$ cat src/rtl/shift_seq_pkg.sv
// Shared constants and state encoding for the shift-register sequencer.
// The default WIDTH/GAP values are shared with the shift register instance.
package shift_seq_pkg;

  localparam int WIDTH_DEF = 10;
  localparam int GAP_DEF   = 0;

  typedef enum logic [2:0] {
    ST_IDLE    = 3'd0,
    ST_SHIFT   = 3'd1,
    ST_GAP     = 3'd2,
    ST_CAPTURE = 3'd3,
    ST_DONE    = 3'd4
  } state_e;

endpackage

$ cat src/rtl/shift_seq_ctrl.sv
// Sequences a parallel word MSB-first into an external left-shifting register,
// then captures the register's parallel output for the rx handshake.
module shift_seq_ctrl
  import shift_seq_pkg::*;
#(
  parameter int WIDTH = WIDTH_DEF,
  parameter int GAP   = GAP_DEF
) (
  input  logic             clk,
  input  logic             rst,
  input  logic             tx_valid,
  output logic             tx_ready,
  input  logic [WIDTH-1:0] tx_data,
  output logic             sr_shift_en,
  output logic             sr_bit,
  input  logic [WIDTH-1:0] sr_data,
  output logic             rx_valid,
  input  logic             rx_ready,
  output logic [WIDTH-1:0] rx_data,
  output logic             busy
);

  localparam int CNT_W = (WIDTH > 1) ? $clog2(WIDTH) : 1;

  state_e           state_q;
  logic [WIDTH-1:0] hold_q;
  logic [CNT_W-1:0] bitcnt_q;
  logic [3:0]       gapcnt_q;
  logic             tx_ready_q, sr_shift_en_q, sr_bit_q, rx_valid_q, busy_q;
  logic [WIDTH-1:0] rx_data_q;

  assign tx_ready    = tx_ready_q;
  assign sr_shift_en = sr_shift_en_q;
  assign sr_bit      = sr_bit_q;
  assign rx_valid    = rx_valid_q;
  assign rx_data     = rx_data_q;
  assign busy        = busy_q;

  // Outputs are loaded alongside the state transition so they describe the
  // state being entered; nothing combinational reaches a port.
  always_ff @(posedge clk or posedge rst) begin
    if (rst) begin
      state_q       <= ST_IDLE;
      hold_q        <= '0;
      bitcnt_q      <= '0;
      gapcnt_q      <= '0;
      tx_ready_q    <= 1'b1;
      sr_shift_en_q <= 1'b0;
      sr_bit_q      <= 1'b0;
      rx_valid_q    <= 1'b0;
      rx_data_q     <= '0;
      busy_q        <= 1'b0;
    end else begin
      case (state_q)
        ST_IDLE: begin
          if (tx_valid) begin
            hold_q        <= tx_data;
            bitcnt_q      <= CNT_W'(WIDTH - 1);
            state_q       <= ST_SHIFT;
            tx_ready_q    <= 1'b0;
            busy_q        <= 1'b1;
            sr_shift_en_q <= 1'b1;
            sr_bit_q      <= tx_data[WIDTH-1];
          end
        end
        ST_SHIFT: begin
          hold_q <= hold_q << 1;
          if (bitcnt_q == '0) begin
            state_q       <= ST_CAPTURE;
            sr_shift_en_q <= 1'b0;
            sr_bit_q      <= 1'b0;
          end else begin
            bitcnt_q <= bitcnt_q - CNT_W'(1);
            if (GAP > 0) begin
              state_q       <= ST_GAP;
              gapcnt_q      <= 4'(GAP - 1);
              sr_shift_en_q <= 1'b0;
              sr_bit_q      <= 1'b0;
            end else begin
              sr_bit_q <= hold_q[WIDTH-2];
            end
          end
        end
        ST_GAP: begin
          if (gapcnt_q == '0) begin
            state_q       <= ST_SHIFT;
            sr_shift_en_q <= 1'b1;
            sr_bit_q      <= hold_q[WIDTH-1];
          end else begin
            gapcnt_q <= gapcnt_q - 4'd1;
          end
        end
        ST_CAPTURE: begin
          // The register took its last bit on the edge that ended SHIFT.
          rx_data_q  <= sr_data;
          rx_valid_q <= 1'b1;
          state_q    <= ST_DONE;
        end
        ST_DONE: begin
          if (rx_ready) begin
            rx_valid_q <= 1'b0;
            tx_ready_q <= 1'b1;
            busy_q     <= 1'b0;
            state_q    <= ST_IDLE;
          end
        end
        default: begin
          state_q       <= ST_IDLE;
          tx_ready_q    <= 1'b1;
          sr_shift_en_q <= 1'b0;
          sr_bit_q      <= 1'b0;
          rx_valid_q    <= 1'b0;
          busy_q        <= 1'b0;
        end
      endcase
    end
  end

endmodule

$ cat config.mk
export PLATFORM = asap7
export DESIGN_NAME = shift_seq_ctrl
export DESIGN_NICKNAME = d
export VERILOG_FILES = /design/src/rtl/shift_seq_pkg.sv /design/src/rtl/shift_seq_ctrl.sv
export SDC_FILE = /design/constraint.sdc
export NUM_CORES = 1
export LEC_CHECK = 0
export ABC_AREA = 1
export BUFFER_PORTS_ARGS = -buffer_cell BUFx2_ASAP7_75t_R
export CORE_AREA = 3 3 17.6 10.6
export CORNER = BC
export DETAILED_ROUTE_END_ITERATION = 8
export DIE_AREA = 0 0 20.6 13.6
export GPL_ROUTABILITY_DRIVEN = 0
export GPL_TIMING_DRIVEN = 0
export PLACE_DENSITY_LB_ADDON = 0.05
export SYNTH_ARGS = -nofsm -noshare
export SYNTH_HDL_FRONTEND = slang
export SYNTH_SLANG_ARGS = --single-unit
$ cat constraint.sdc
# times in ps, capacitances in fF
create_clock -name clk -period 224 [get_ports clk]
set_input_delay 11.2 -clock clk [delete_from_list [all_inputs] [get_ports clk]]
set_output_delay 11.2 -clock clk [all_outputs]
set_load 2 [all_outputs]
==> impl_metrics.yaml <==
run_status:
  status: "completed"
die:
  fp.dieArea_um2: 280.2
  start_util: 0.2849
  core_area_um2: 105.9
  die_h_um: 13.60
  ios: 39
  rows: 27
  die_w_um: 20.60
placed_design:
  pre_cts_slack_ps: 40.60
  place_area_um2: 36.04
  portBuffers: 38
  hpwl_um: 521.5
synthesis:
  synthCells: 214
  syn_area_per_cell_um2: 0.1410
  synth_warnings: 1
  ys_types: 24
  netlist_area_um2: 30.17
  synth-seq-cells: 36
  ys_seq_area_frac: 0.4524
cts:
  clockBufferDepth: 2
  clock_latency_ps: 42
  cts_tree: "done"
  cts_inserted_buffers: 5
  cts-root-buf: "BUFx4"
  htreeDepth: 2
  cts.clk_slew.worst_paths_ps: 19
  cts_setup_buffers: 0
  clock_sinks: 36
sta:
  hold_viol: 0
  fmax_mhz: 5344
  finalMaxSlewViolations: 0
  finalCritPeriodShare: 0.8354
  tns_ps: 0
  min_period_ps: 187.1
  rsz0062_at_grt: "false"
  slew_headroom: 0.2696
  worst_slack_ps: 36.86
  tightestPinTransition_ps: 233.7
  finalHoldWorstSlack_ps: 3.717
  fin_skew_ps: 2.133
  setup_viol: 0
worst_setup_path:
  cp_max_fo: 10
  worstPathCellList: "BUFx6f, INVx3, NAND3x1, NOR2x1, NOR2x1, NAND2x1, OAI21x1"
  end_kind: "flop"
  crit_cells: 7
  r2r_end: "state_q[1]"
  slowest_delay_ps: 46
  reg2reg_slack_ps: 37
  r2r_cells: 7
  setup.worst_path.start_class: "flop"
  endpoint: "state_q[1]"
  worstPathArrival_ps: 217
  crit_path_frequent_cell: "NOR2x1"
  startpoint: "state_q[0]"
  worst_path_max_delay_cell: "DFFASRHQNx1"
  reg2reg_from: "state_q[0]"
  required_ps: 254
  crit_buf_inv: 2
  cp_top_family: "simple AND/OR/NAND/NOR gates"
  critPathKind: "reg2reg"
cells_and_area:
  areaGrowthSynthToFinish_pct: 30.79
  final_common_cell: "BUFx2"
  seqCellArea_um2: 13.65
  multi_input_area_um2: 14.00
  fillCellCount: 556
  nets: 350
  antenna_cells: 0
  drive_gt1_frac: 0.3547
  final_cell_mix: "BUFx2, NOR2x1, DFFASRHQNx1, TIEHIx1, NAND2x1"
  postLayoutCellArea_um2: 39.45
global_routing:
  grt_pass1_vias: 1946
  grt_pass1_wl_mm: 1.060
  grt_overflow: 0
  grt_usage: 0.03022
  grt_max_degree: 37
pwr:
  vdd_drop_max_mv: 5.955
  power_density_nw_per_um2: 40960
  p_leak_nw: 18.84
route:
  drtAntennaViolNets: 0
  post_drt_wl_per_cell_um: 1.766
  via_per_inst: 5.572
  drt_pre_antenna_iters: 2
  routed_wl_um: 673
  vias: 2123
  drc: 0
  drtIter0Drc: 21
job:
  drv_cap: 0
min_path:
  hp-class: "in2reg"
  hold_depth: 4
kinds of logic (layout without fill, tap and decap cells):
logic type             count (synthesis)  after routing  share of synthesized area
AND/OR/NAND/NOR                       89             89                     0.2924
AO/OA/AOI/OAI                         50             50                     0.1716
buffers and inverters                 38            116                    0.08217
other                                  1             36                   0.001450
flip-flops                            36             36                     0.4524
routing by layer:
| layer | track usage | routed length [µm] | share of wire | vias to the layer above |
|---|---|---|---|---|
| M7 | 0 | 0 | 0 | - |
| M6 | 0 | 0 | 0 | 0 |
| M5 | 0.01081 | 37 | 0.055 | 0 |
| M4 | 0.01709 | 55 | 0.082 | 20 |
| M3 | 0.04138 | 224 | 0.33 | 79 |
| M2 | 0.07957 | 355 | 0.53 | 1169 |
| M1 | - | - | - | 855 |
where the power goes:
part           internal, mW  switching [mW]  leakage, nW
sequential            0.377          0.0782         4.03
clock                 0.117          0.0907        0.919
combinational         0.423           0.530         13.9
layout make-up:
type	instances	share of cell area
multi-input combinational	139	0.3548
sequential	36	0.3459
timing repair buffer	70	0.1293
tap	54	0.03991
tie	36	0.03991
inverter	31	0.03622
buffer	7	0.02661
clock buffer	7	0.02476
clock inverter	1	0.002587
worst reg2reg max path, stage by stage, from the launching register on:
cell and delay [ps]:
DFFASRHQNx1 46, BUFx6f 20, INVx3 15, NAND3x1 23, NOR2x1 28, NOR2x1 20, NAND2x1 13, OAI21x1 10
Yosys cell counts:
library cell  number  area share
AOI21x1            2      0.0077
BUFx12f            2       0.017
DFFASRHQNx1       36        0.45
INVx1             28       0.041
OA21x2            10       0.034
NOR2x1            38        0.11
BUFx2              2      0.0048
AND4x1             1      0.0034
AO22x1             2      0.0087
OAI21x1           11       0.043
OAI22x1            1      0.0048
INVx2              1      0.0019
NAND2x1           31       0.090
TIEHIx1            1      0.0014
NOR2x2             1      0.0048
BUFx3              1      0.0029
BUFx6f             2      0.0097
INVx3              2      0.0048
NOR3x1             5       0.027
AND2x2             4       0.012
NAND3x1            5       0.027
NAND2x2            4       0.019
AO21x1            15       0.043
AO21x2             9       0.030
worst min path at each step:
stage / start / endpoint
finish: sr_data[4] / rx_data[4]
global route: sr_data[2] / rx_data[2]
CTS: sr_data[4] / rx_data[4]
detailed placement: tx_data[0] / hold_q[0]
global placement: sr_data[4] / rx_data[4]
floorplan: tx_data[0] / hold_q[0]
registers in the layout, indices dropped and copies added (netlist names):
| name | cells |
|---|---|
| rx_valid | 1 |
| gapcnt_q | 4 |
| busy | 1 |
| sr_bit | 1 |
| hold_q | 10 |
| rx_data | 10 |
| tx_ready | 1 |
| bitcnt_q | 4 |
| state_q | 3 |
| sr_shift_en | 1 |
stage by stage:
step	utilization	std cells	power [mW]
floorplan	-	249	1.264
global placement	0.3404	341	1.415
detailed placement	0.3404	341	1.413
CTS	0.3726	381	1.634
global route	0.3726	381	1.692
finish	0.3726	381	1.616
what timing repair did:
| action | 4_1_cts | 5_1_grt |
|---|---|---|
| hold buffers | 32 | 0 |
| endpoints found under the hold margin | 21 | 0 |
| resized for setup | 0 | 0 |
| setup endpoints to repair | 0 | 0 |
(Power assumes the default switching activity.)
